[src/rtl/sdram_host_pkg.sv]
// Shared types for the SDRAM host port: FSM states, the queued write request, default widths.
// Combinational definitions only; no logic and no flow control of its own.
package sdram_host_pkg;

  localparam int DEF_ADDR_W = 22;
  localparam int DEF_DATA_W = 16;

  typedef enum logic [2:0] {
    ST_IDLE,
    ST_WR_ISSUE,
    ST_WR_WAIT,
    ST_RD_ISSUE,
    ST_RD_WAIT
  } host_state_t;

  typedef struct packed {
    logic [DEF_ADDR_W-1:0] addr;
    logic [DEF_DATA_W-1:0] data;
  } wreq_t;

endpackage

[src/rtl/sync_fifo.sv]
// Single-clock FIFO with a registered first-word-fall-through head; a new entry becomes visible one cycle after its push.
// Push is ignored when full unless a pop happens in the same cycle; pop is ignored while the head is empty.
module sync_fifo #(
  parameter int WIDTH = 8,
  parameter int DEPTH = 4
) (
  input  logic             clk,
  input  logic             rst_n,
  input  logic             i_push,
  input  logic [WIDTH-1:0] i_push_dat,
  input  logic             i_pop,
  output logic [WIDTH-1:0] o_head_dat,
  output logic             o_full,
  output logic             o_empty
);

  localparam int PW = (DEPTH > 1) ? $clog2(DEPTH) : 1;
  localparam int CW = $clog2(DEPTH + 1);

  logic [WIDTH-1:0] r_mem [DEPTH];
  logic [PW-1:0]    r_wptr;
  logic [PW-1:0]    r_rptr;
  logic [CW-1:0]    r_mem_cnt;
  logic [CW-1:0]    r_total;
  logic [WIDTH-1:0] r_head;
  logic             r_head_vld;
  logic             r_full;

  logic             w_push;
  logic             w_pop;
  logic             w_load;
  logic [CW-1:0]    w_total_nxt;

  assign w_push      = i_push && (!r_full || i_pop);
  assign w_pop       = i_pop && r_head_vld;
  // Refill the head from storage whenever it is empty or being consumed.
  assign w_load      = (r_mem_cnt != '0) && (!r_head_vld || w_pop);
  assign w_total_nxt = r_total + CW'(w_push) - CW'(w_pop);

  assign o_head_dat = r_head;
  assign o_full     = r_full;
  assign o_empty    = !r_head_vld;

  always_ff @(posedge clk) begin
    if (w_push) begin
      r_mem[r_wptr] <= i_push_dat;
    end
  end

  always_ff @(posedge clk) begin
    if (!rst_n) begin
      r_wptr     <= '0;
      r_rptr     <= '0;
      r_mem_cnt  <= '0;
      r_total    <= '0;
      r_head     <= '0;
      r_head_vld <= 1'b0;
      r_full     <= 1'b0;
    end else begin
      r_mem_cnt <= r_mem_cnt + CW'(w_push) - CW'(w_load);
      r_total   <= w_total_nxt;
      r_full    <= (w_total_nxt == CW'(DEPTH));
      if (w_push) begin
        r_wptr <= r_wptr + PW'(1);
      end
      if (w_load) begin
        r_head     <= r_mem[r_rptr];
        r_rptr     <= r_rptr + PW'(1);
        r_head_vld <= 1'b1;
      end else if (w_pop) begin
        r_head_vld <= 1'b0;
      end
    end
  end

endmodule

[src/rtl/sdram_host_port.sv]
// Arbitrates queued writes and blocking reads onto the SDRAM controller; read issue 1 cycle after r_req, r_valid 1 cycle after rd_ready.
// Writers are stalled by w_ready when the FIFO is full; nothing leaves IDLE while the controller is busy.
module sdram_host_port
  import sdram_host_pkg::*;
#(
  parameter int ADDR_W      = DEF_ADDR_W,
  parameter int DATA_W      = DEF_DATA_W,
  parameter int WFIFO_DEPTH = 4,
  parameter int TIMEOUT     = 64
) (
  input  logic              clk,
  input  logic              rst_n,
  input  logic              w_valid,
  input  logic [ADDR_W-1:0] w_addr,
  input  logic [DATA_W-1:0] w_data,
  output logic              w_ready,
  input  logic              r_req,
  input  logic [ADDR_W-1:0] r_addr,
  output logic [DATA_W-1:0] r_data,
  output logic              r_valid,
  output logic              r_err,
  output logic [ADDR_W-1:0] wr_addr,
  output logic [DATA_W-1:0] wr_data,
  output logic              wr_enable,
  output logic [ADDR_W-1:0] rd_addr,
  output logic              rd_enable,
  input  logic [DATA_W-1:0] rd_data,
  input  logic              rd_ready,
  input  logic              busy,
  output logic [7:0]        wr_timeouts
);

  localparam int TW = $clog2(TIMEOUT + 1);
  localparam logic [TW-1:0] TMO_LAST = TW'(TIMEOUT - 1);

  host_state_t r_state;
  host_state_t w_state_nxt;
  logic [TW-1:0] r_tmo;
  logic          r_busy_seen;

  wreq_t w_push_req;
  wreq_t w_head;
  logic  w_full;
  logic  w_empty;
  logic  w_fifo_push;
  logic  w_tmo_hit;
  logic  w_in_wait;
  logic  w_issue_wr;
  logic  w_issue_rd;
  logic  w_wait_entry;
  logic  w_rd_done;
  logic  w_rd_tmo;
  logic  w_wr_tmo;

  assign w_push_req  = '{addr: w_addr, data: w_data};
  assign w_ready     = !w_full;
  assign w_fifo_push = w_valid && w_ready;
  assign w_tmo_hit   = (r_tmo == TMO_LAST);
  assign w_in_wait   = (r_state == ST_WR_WAIT) || (r_state == ST_RD_WAIT);

  sync_fifo #(
    .WIDTH ($bits(wreq_t)),
    .DEPTH (WFIFO_DEPTH)
  ) u_wfifo (
    .clk        (clk),
    .rst_n      (rst_n),
    .i_push     (w_fifo_push),
    .i_push_dat (w_push_req),
    .i_pop      (w_issue_wr),
    .o_head_dat (w_head),
    .o_full     (w_full),
    .o_empty    (w_empty)
  );

  always_ff @(posedge clk) begin
    if (!rst_n) begin
      r_state <= ST_IDLE;
    end else begin
      r_state <= w_state_nxt;
    end
  end

  always_comb begin
    w_state_nxt  = r_state;
    w_issue_wr   = 1'b0;
    w_issue_rd   = 1'b0;
    w_wait_entry = 1'b0;
    w_rd_done    = 1'b0;
    w_rd_tmo     = 1'b0;
    w_wr_tmo     = 1'b0;
    case (r_state)
      ST_IDLE: begin
        // A full FIFO outranks a waiting read so writers cannot starve.
        if (!busy) begin
          if (w_full && !w_empty) begin
            w_issue_wr  = 1'b1;
            w_state_nxt = ST_WR_ISSUE;
          end else if (r_req) begin
            w_issue_rd  = 1'b1;
            w_state_nxt = ST_RD_ISSUE;
          end else if (!w_empty) begin
            w_issue_wr  = 1'b1;
            w_state_nxt = ST_WR_ISSUE;
          end
        end
      end
      ST_WR_ISSUE: begin
        w_wait_entry = 1'b1;
        w_state_nxt  = ST_WR_WAIT;
      end
      ST_WR_WAIT: begin
        if (r_busy_seen && !busy) begin
          w_state_nxt = ST_IDLE;
        end else if (w_tmo_hit) begin
          // Busy that never rose counts as a completed write, not an abort.
          w_wr_tmo    = r_busy_seen || busy;
          w_state_nxt = ST_IDLE;
        end
      end
      ST_RD_ISSUE: begin
        w_wait_entry = 1'b1;
        w_state_nxt  = ST_RD_WAIT;
      end
      ST_RD_WAIT: begin
        if (rd_ready) begin
          w_rd_done   = 1'b1;
          w_state_nxt = ST_IDLE;
        end else if (w_tmo_hit) begin
          w_rd_tmo    = 1'b1;
          w_state_nxt = ST_IDLE;
        end
      end
      default: w_state_nxt = ST_IDLE;
    endcase
  end

  always_ff @(posedge clk) begin
    if (!rst_n) begin
      wr_enable   <= 1'b0;
      rd_enable   <= 1'b0;
      r_valid     <= 1'b0;
      r_err       <= 1'b0;
      wr_addr     <= '0;
      wr_data     <= '0;
      rd_addr     <= '0;
      r_data      <= '0;
      wr_timeouts <= '0;
      r_tmo       <= '0;
      r_busy_seen <= 1'b0;
    end else begin
      wr_enable <= w_issue_wr;
      rd_enable <= w_issue_rd;
      r_valid   <= w_rd_done || w_rd_tmo;
      r_err     <= w_rd_tmo;
      if (w_issue_wr) begin
        wr_addr <= w_head.addr;
        wr_data <= w_head.data;
      end
      if (w_issue_rd) begin
        rd_addr <= r_addr;
      end
      if (w_rd_done) begin
        r_data <= rd_data;
      end else if (w_rd_tmo) begin
        r_data <= '0;
      end
      if (w_wait_entry) begin
        r_tmo       <= '0;
        r_busy_seen <= 1'b0;
      end else if (w_in_wait) begin
        r_tmo <= r_tmo + TW'(1);
        if (r_state == ST_WR_WAIT && busy) begin
          r_busy_seen <= 1'b1;
        end
      end
      if (w_wr_tmo && wr_timeouts != 8'hFF) begin
        wr_timeouts <= wr_timeouts + 8'd1;
      end
    end
  end

endmodule

[config.mk]
export PLATFORM = asap7
export DESIGN_NAME = sdram_host_port
export DESIGN_NICKNAME = d
export VERILOG_FILES = /design/src/rtl/sdram_host_pkg.sv /design/src/rtl/sync_fifo.sv /design/src/rtl/sdram_host_port.sv
export SDC_FILE = /design/constraint.sdc
export NUM_CORES = 1
export LEC_CHECK = 0
export BUFFER_PORTS_ARGS = -buffer_cell BUFx2_ASAP7_75t_R
export CORE_MARGIN = 0.5
export CORE_UTILIZATION = 35
export CORNER = BC
export DETAILED_ROUTE_END_ITERATION = 12
export PLACE_DENSITY_LB_ADDON = 0.25
export SYNTH_ARGS = -nofsm -noshare
export SYNTH_HDL_FRONTEND = slang
export SYNTH_SLANG_ARGS = --single-unit
[constraint.sdc]
# times in ps, capacitances in fF
create_clock -name clk -period 280 [get_ports clk]
set_input_delay 56 -clock clk [delete_from_list [all_inputs] [get_ports clk]]
set_output_delay 56 -clock clk [all_outputs]
set_load 10 [all_outputs]
==> results_dict.tcl, run 1 <==
set metrics [dict create \
    dp.cells 1680 \
    clkSinkCount 301 \
    grt_pass1_vias 10800 \
    cts_resized 0 \
    synthCells 1404 \
    hold_start "rd_ready" \
    power_frac_seq 0.455 \
    vias_per_cell 6.84 \
    drc 0 \
    utilization 0.397 \
    syn_nets 1488 \
    critPathCaptureType "register" \
    rsz0062_at_grt "false" \
    p_sw_frac 0.327 \
    grt-ovfl-total 0 \
    synth_comb_area_leader "compound AO/OA/AOI/OAI gates" \
    fin_crit_ps 250 \
    critPathLaunch "u_wfifo.o_full" \
    wire_per_inst_um 2.09 \
    netlist_area_um2 184 \
    cts_tree "done" \
    start_kind "register" \
    route.m4.wl_um 333 \
    cts_setup_buffers 0 \
    synth_flop_cell "DFFHQNx1" \
    fin_hold_ws_ps 4.05 \
    ys_warn_count 1 \
    fin_nets 1631 \
    dpl-instance-area_um2 198 \
    synth_compound_area_frac 0.228 \
    status "completed" \
    ys_seq_elements 301 \
    grt_max_degree 78 \
    clk_latency_ps 66 \
    cts_buffer_depth 3 \
    tightest_slew_ps 123 \
    fill_cells 2493 \
    fp.dieW_um 23.9 \
    yosys.area_share.adder 0.00222 \
    fin_cells 1724 \
    clkSlewWorstSetupHoldPaths_ps 15 \
    synth_simple_gate_area_frac 0.192 \
    p_leak_nw 127 \
    fin_area_um2 206 \
    setup_tns_ps 0 \
    mostFrequentLayoutCell "DFFHQNx1" \
    start_util 0.355 \
    track_usage 0.0759 \
    layout_common_cells "DFFHQNx1 (298), INVx1 (199), BUFx2 (189), AO21x1 (180), NOR2x1 (164)" \
    dr_wl_m3_um 1550 \
    synth_xor_area_frac 0.0106 \
    worstHoldPathType "in2reg" \
    core_area_um2 518 \
    wl_m2_um 1620 \
    reg2reg_from "u_wfifo.o_full" \
    drt_iter0_drc 263 \
    cts.htree.levels 1 \
    critical_path_class "reg2reg" \
    fmaxAchievable_ghz 4.00 \
    dieArea_um2 572 \
    numCtsBuffers 17 \
    drive_above_1_share 0.310 \
    core.rowCount 84 \
    period_share 0.892 \
    grt_pass1_wl_um 5600 \
    place.gp.congestion 0.542 \
    die_h_um 23.9 \
    ys_async_sr_fraction 0 \
    ys_seq_area_frac 0.478 \
    antenna_cells 0 \
    peakVddDrop_v 0.00774 \
    ctsHoldBuffers 16 \
    clkPwrFrac 0.175 \
    routed_wl_um 3600 \
    cp.required_ps 340 \
    avgSynthCellArea_um2 0.131 \
    first_pass_iters 4 \
    p_int_mw 4.76 \
    area_growth_pct 12.0 \
    power_frac_comb 0.371 \
    maxCapViolations 0 \
    skew_ps 6.09 \
    p_sw_mw 2.31 \
    slew_headroom 0.617 \
    vias 11800 \
    p_per_area_nw_per_um2 34400 \
    critPathArrivalTime_ps 310 \
    slew_viol_final 0 \
    cp_max_fo 6 \
    hpwl_um 2400 \
    postRouteAntennaNets 0 \
    setup_viol 0 \
    io_pins 171 \
    numPortBuffers 170 \
    clock-root-buffer "BUFx8" \
    synth_cell_types 37 \
    hold_violations 0 \
]
layer usage:
layer	part of all wire	GRT usage
M2	0.45	0.193
M3	0.43	0.139
M4	0.093	0.0235
M5	0.028	0.0160
M6	0	0
M7	0	0
synthesized netlist by cell type, drive strengths merged (3+ instances only):
master	number	area share
AND2	17	0.0081
AND3	34	0.017
AND4	8	0.0046
AO21	180	0.086
AO221	19	0.016
AO32	17	0.011
AOI21	3	0.0019
BUF	99	0.043
DFFHQN	301	0.48
INV	199	0.047
NAND2	108	0.052
NOR2	166	0.079
OA21	11	0.0061
OA211	143	0.091
OAI21	23	0.015
OR2	25	0.012
OR3	26	0.012
OR4	5	0.0029
XNOR2	9	0.0079
XOR2	3	0.0027
cell type report:
cell class | count | area [um^2] | share of cell area
clock buffers | 24 | 6.46 | 0.0314
repair buffers | 223 | 17.9 | 0.0870
well taps | 168 | 4.90 | 0.0238
multi-input cells | 805 | 79.5 | 0.387
flip-flops and latches | 301 | 87.8 | 0.427
clock inverters | 4 | 0.394 | 0.00191
inverters | 199 | 8.70 | 0.0423
kinds of logic after synthesis:
group,Yosys count
DFF,301
adders and majority gates,2
AOI/OAI and AO/OA,398
buffers and inverters,298
xor gates and xnor gates,12
and+or+nand+nor,393
registers in the layout, summed over array words and instances (netlist names), 7 cells and up:
register / count
wr_data: 16
rd_addr: 22
r_tmo: 7
wr_timeouts: 8
u_wfifo.r_mem: 152
u_wfifo.o_head_dat: 38
wr_addr: 22
r_data: 16
power by group through the flow:
| stage | Clock (mW) | Sequential [mW] | Combinational (mW) |
|---|---|---|---|
| global route | 1.30 | 3.25 | 2.76 |
| floorplan | 0 | 3.23 | 2.35 |
| detailed placement | 0 | 3.28 | 2.62 |
| global placement | 0 | 3.27 | 2.60 |
| finish | 1.23 | 3.21 | 2.62 |
| CTS | 1.26 | 3.22 | 2.63 |
metrics by stage:
stage	total power, mW	worst slack, ps
after floorplan	5.58	0.0799
after global placement	5.88	10.7
after detailed placement	5.89	9.14
after CTS	7.11	29.8
after global routing	7.31	21.2
final	7.07	30.1
critical path, stage by stage, from the launching register on:
cell	delay [ps]
DFFHQNx2	52
NAND2x1	18
AND4x1	27
XNOR2x2	29
AND3x1	17
FAx1	18
XNOR2x2	28
XNOR2x2	20
AND2x2	15
AND3x1	18
final timing paths:
path / cells after the start / slack [ps] / endpoint
setup / recovery: 9 / 30 / u_wfifo.o_full
hold / removal: 3 / 4 / r_err
setup reg to reg: 9 / 30 / u_wfifo.o_full
hold reg to reg: 1 / 46 / wr_timeouts[0]
Note: power is estimated with default switching activity, not from simulation.
==> run 2: changes to the inputs <==
PLACE_DENSITY = 0.52   (was not set)
PLACE_DENSITY_LB_ADDON = not set   (was 0.25)
REMOVE_ABC_BUFFERS = 1   (was not set)
SLEW_MARGIN = 10   (was not set)
==> run 2 against run 1 <==
Effect of this change:
- clock power about the same
- register-to-register slack better by 5 ps
- maximum frequency up 2.0%
- cell count up 1.4%
- largest cell class unchanged
- highest routed layer unchanged
==> results_dict.tcl, run 2 (synthesis results as in run 1) <==
set metrics [dict create \
    slew_headroom 0.596 \
    grt_max_degree 78 \
    cts.htree.levels 1 \
    fin_cells 1748 \
    crit_chain "AND3x4, AND4x1, XNOR2x2, AND3x1, FAx1, XNOR2x2, XNOR2x2, AND2x2, AND3x1" \
    fill_cells 2537 \
    p_sw_frac 0.331 \
    fin_hold_ws_ps 2.35 \
    antenna_cells 0 \
    cp_max_fo 5 \
    ctsHoldBuffers 24 \
    vias_per_cell 6.88 \
    area_growth_pct 13.0 \
    dieArea_um2 572 \
    start_util 0.355 \
    p_int_mw 4.75 \
    p_leak_nw 128 \
    p_sw_mw 2.35 \
    critPathArrivalTime_ps 304 \
    pre_cts_ws_ps 11.2 \
    track_usage 0.0776 \
    utilization 0.401 \
    cts_tree "done" \
    cts_setup_buffers 0 \
    path_common_cell "XNOR2x2" \
    drt_iter0_drc 277 \
    clkSlewWorstSetupHoldPaths_ps 18 \
    numPortBuffers 170 \
    fin_nets 1652 \
    clock-root-buffer "BUFx8" \
    dr_wl_m3_um 1700 \
    io_pins 171 \
    maxCapViolations 0 \
    rsz0062_at_grt "false" \
    fin_ws_ps 34.9 \
    power_frac_seq 0.451 \
    clkSinkCount 301 \
    cp_slowest_cell "DFFHQNx1" \
    cts_resized 0 \
    hold_start "w_addr[3]" \
    setup_viol 0 \
    drc 0 \
    core_area_um2 518 \
    worstHoldPathType "in2reg" \
    hpwl_um 2350 \
    dpl-instance-area_um2 198 \
    postRouteAntennaNets 0 \
    peakVddDrop_v 0.00832 \
    clkPwrFrac 0.178 \
    grt_pass1_wl_um 5710 \
    hold_violations 0 \
    slowest_delay_ps 42 \
    status "completed" \
    vias 12000 \
    grt-ovfl-total 0 \
    critPathCaptureType "register" \
    slew_viol_final 0 \
    core.rowCount 84 \
    top_register "u_wfifo.r_mem" \
    critPathLaunch "r_state[2]" \
    fp.dieW_um 23.9 \
    skew_ps 6.79 \
    grt_pass1_vias 10900 \
    dp.cells 1683 \
    period_share 0.875 \
    routed_wl_um 3700 \
    total_power_mw 7.10 \
    fin_crit_ps 245 \
    largest_reg_flops 152 \
    tightest_slew_ps 129 \
    die_h_um 23.9 \
    setup_tns_ps 0 \
    fin_area_um2 208 \
    start_kind "register" \
    clk_latency_ps 70 \
    first_pass_iters 4 \
    cts_buffer_depth 3 \
    route.m4.wl_um 235 \
    drive_above_1_share 0.320 \
    layout_common_cells "DFFHQNx1 (299), BUFx2 (203), INVx1 (198), AO21x1 (180), NOR2x1 (164)" \
    p_per_area_nw_per_um2 34200 \
    wire_per_inst_um 2.12 \
    fmaxAchievable_ghz 4.08 \
    reg2reg_from "r_state[2]" \
    mostFrequentLayoutCell "DFFHQNx1" \
    place.gp.congestion 0.537 \
    cp.required_ps 339 \
    power_frac_comb 0.371 \
    numCtsBuffers 18 \
    critical_path_class "reg2reg" \
    wl_m2_um 1670 \
]
[run 2: changes by cell type in the layout (fill, tap and decap cells not counted), sizes merged]
cell     change
BUF         +20
CKINVDC      +2
INV          +2
[run 2: cell type report]
| type | instances | area (um^2) | area share |
|---|---|---|---|
| clock buffers | 24 | 6.15 | 0.0296 |
| multi-input cells | 805 | 79.5 | 0.383 |
| well taps | 168 | 4.90 | 0.0236 |
| repair buffers | 243 | 19.2 | 0.0926 |
| clock inverters | 8 | 1.31 | 0.00632 |
| inverters | 199 | 8.72 | 0.0420 |
| flip-flops and latches | 301 | 87.8 | 0.423 |
[run 2: critical path: cells and delay by family, from the launching register on]
family                     cells  cell delay [ps]
xor gates and xnor gates       3               76
adders and majority gates      1               17
DFF                            1               42
and+or+nand+nor                5              100
[run 2: power by group through the flow]
stage	clock (mW)	combinational, mW	sequential (mW)
final	1.26	2.64	3.20
after CTS	1.29	2.65	3.21
after detailed placement	0	2.63	3.27
after global routing	1.33	2.78	3.24
after global placement	0	2.63	3.27
after floorplan	0	2.25	3.31
[run 2: metal layers]
metal / up-vias / part of all wire / track usage
M4: 78 / 0.064 / 0.0135
M6: 0 / 0 / 0
M7: - / 0 / 0
M2: 6555 / 0.45 / 0.197
M3: 435 / 0.46 / 0.153
M1: 4953 / - / -
M5: 0 / 0.026 / 0.0144
[run 2: worst paths after layout]
| kind | end | slack, ps | depth (start not counted) |
|---|---|---|---|
| min | u_wfifo.r_mem[3][19] | 2 | 2 |
| min reg2reg | wr_timeouts[0] | 45 | 1 |
| max | u_wfifo.o_full | 35 | 9 |
| max reg2reg | u_wfifo.o_full | 35 | 9 |
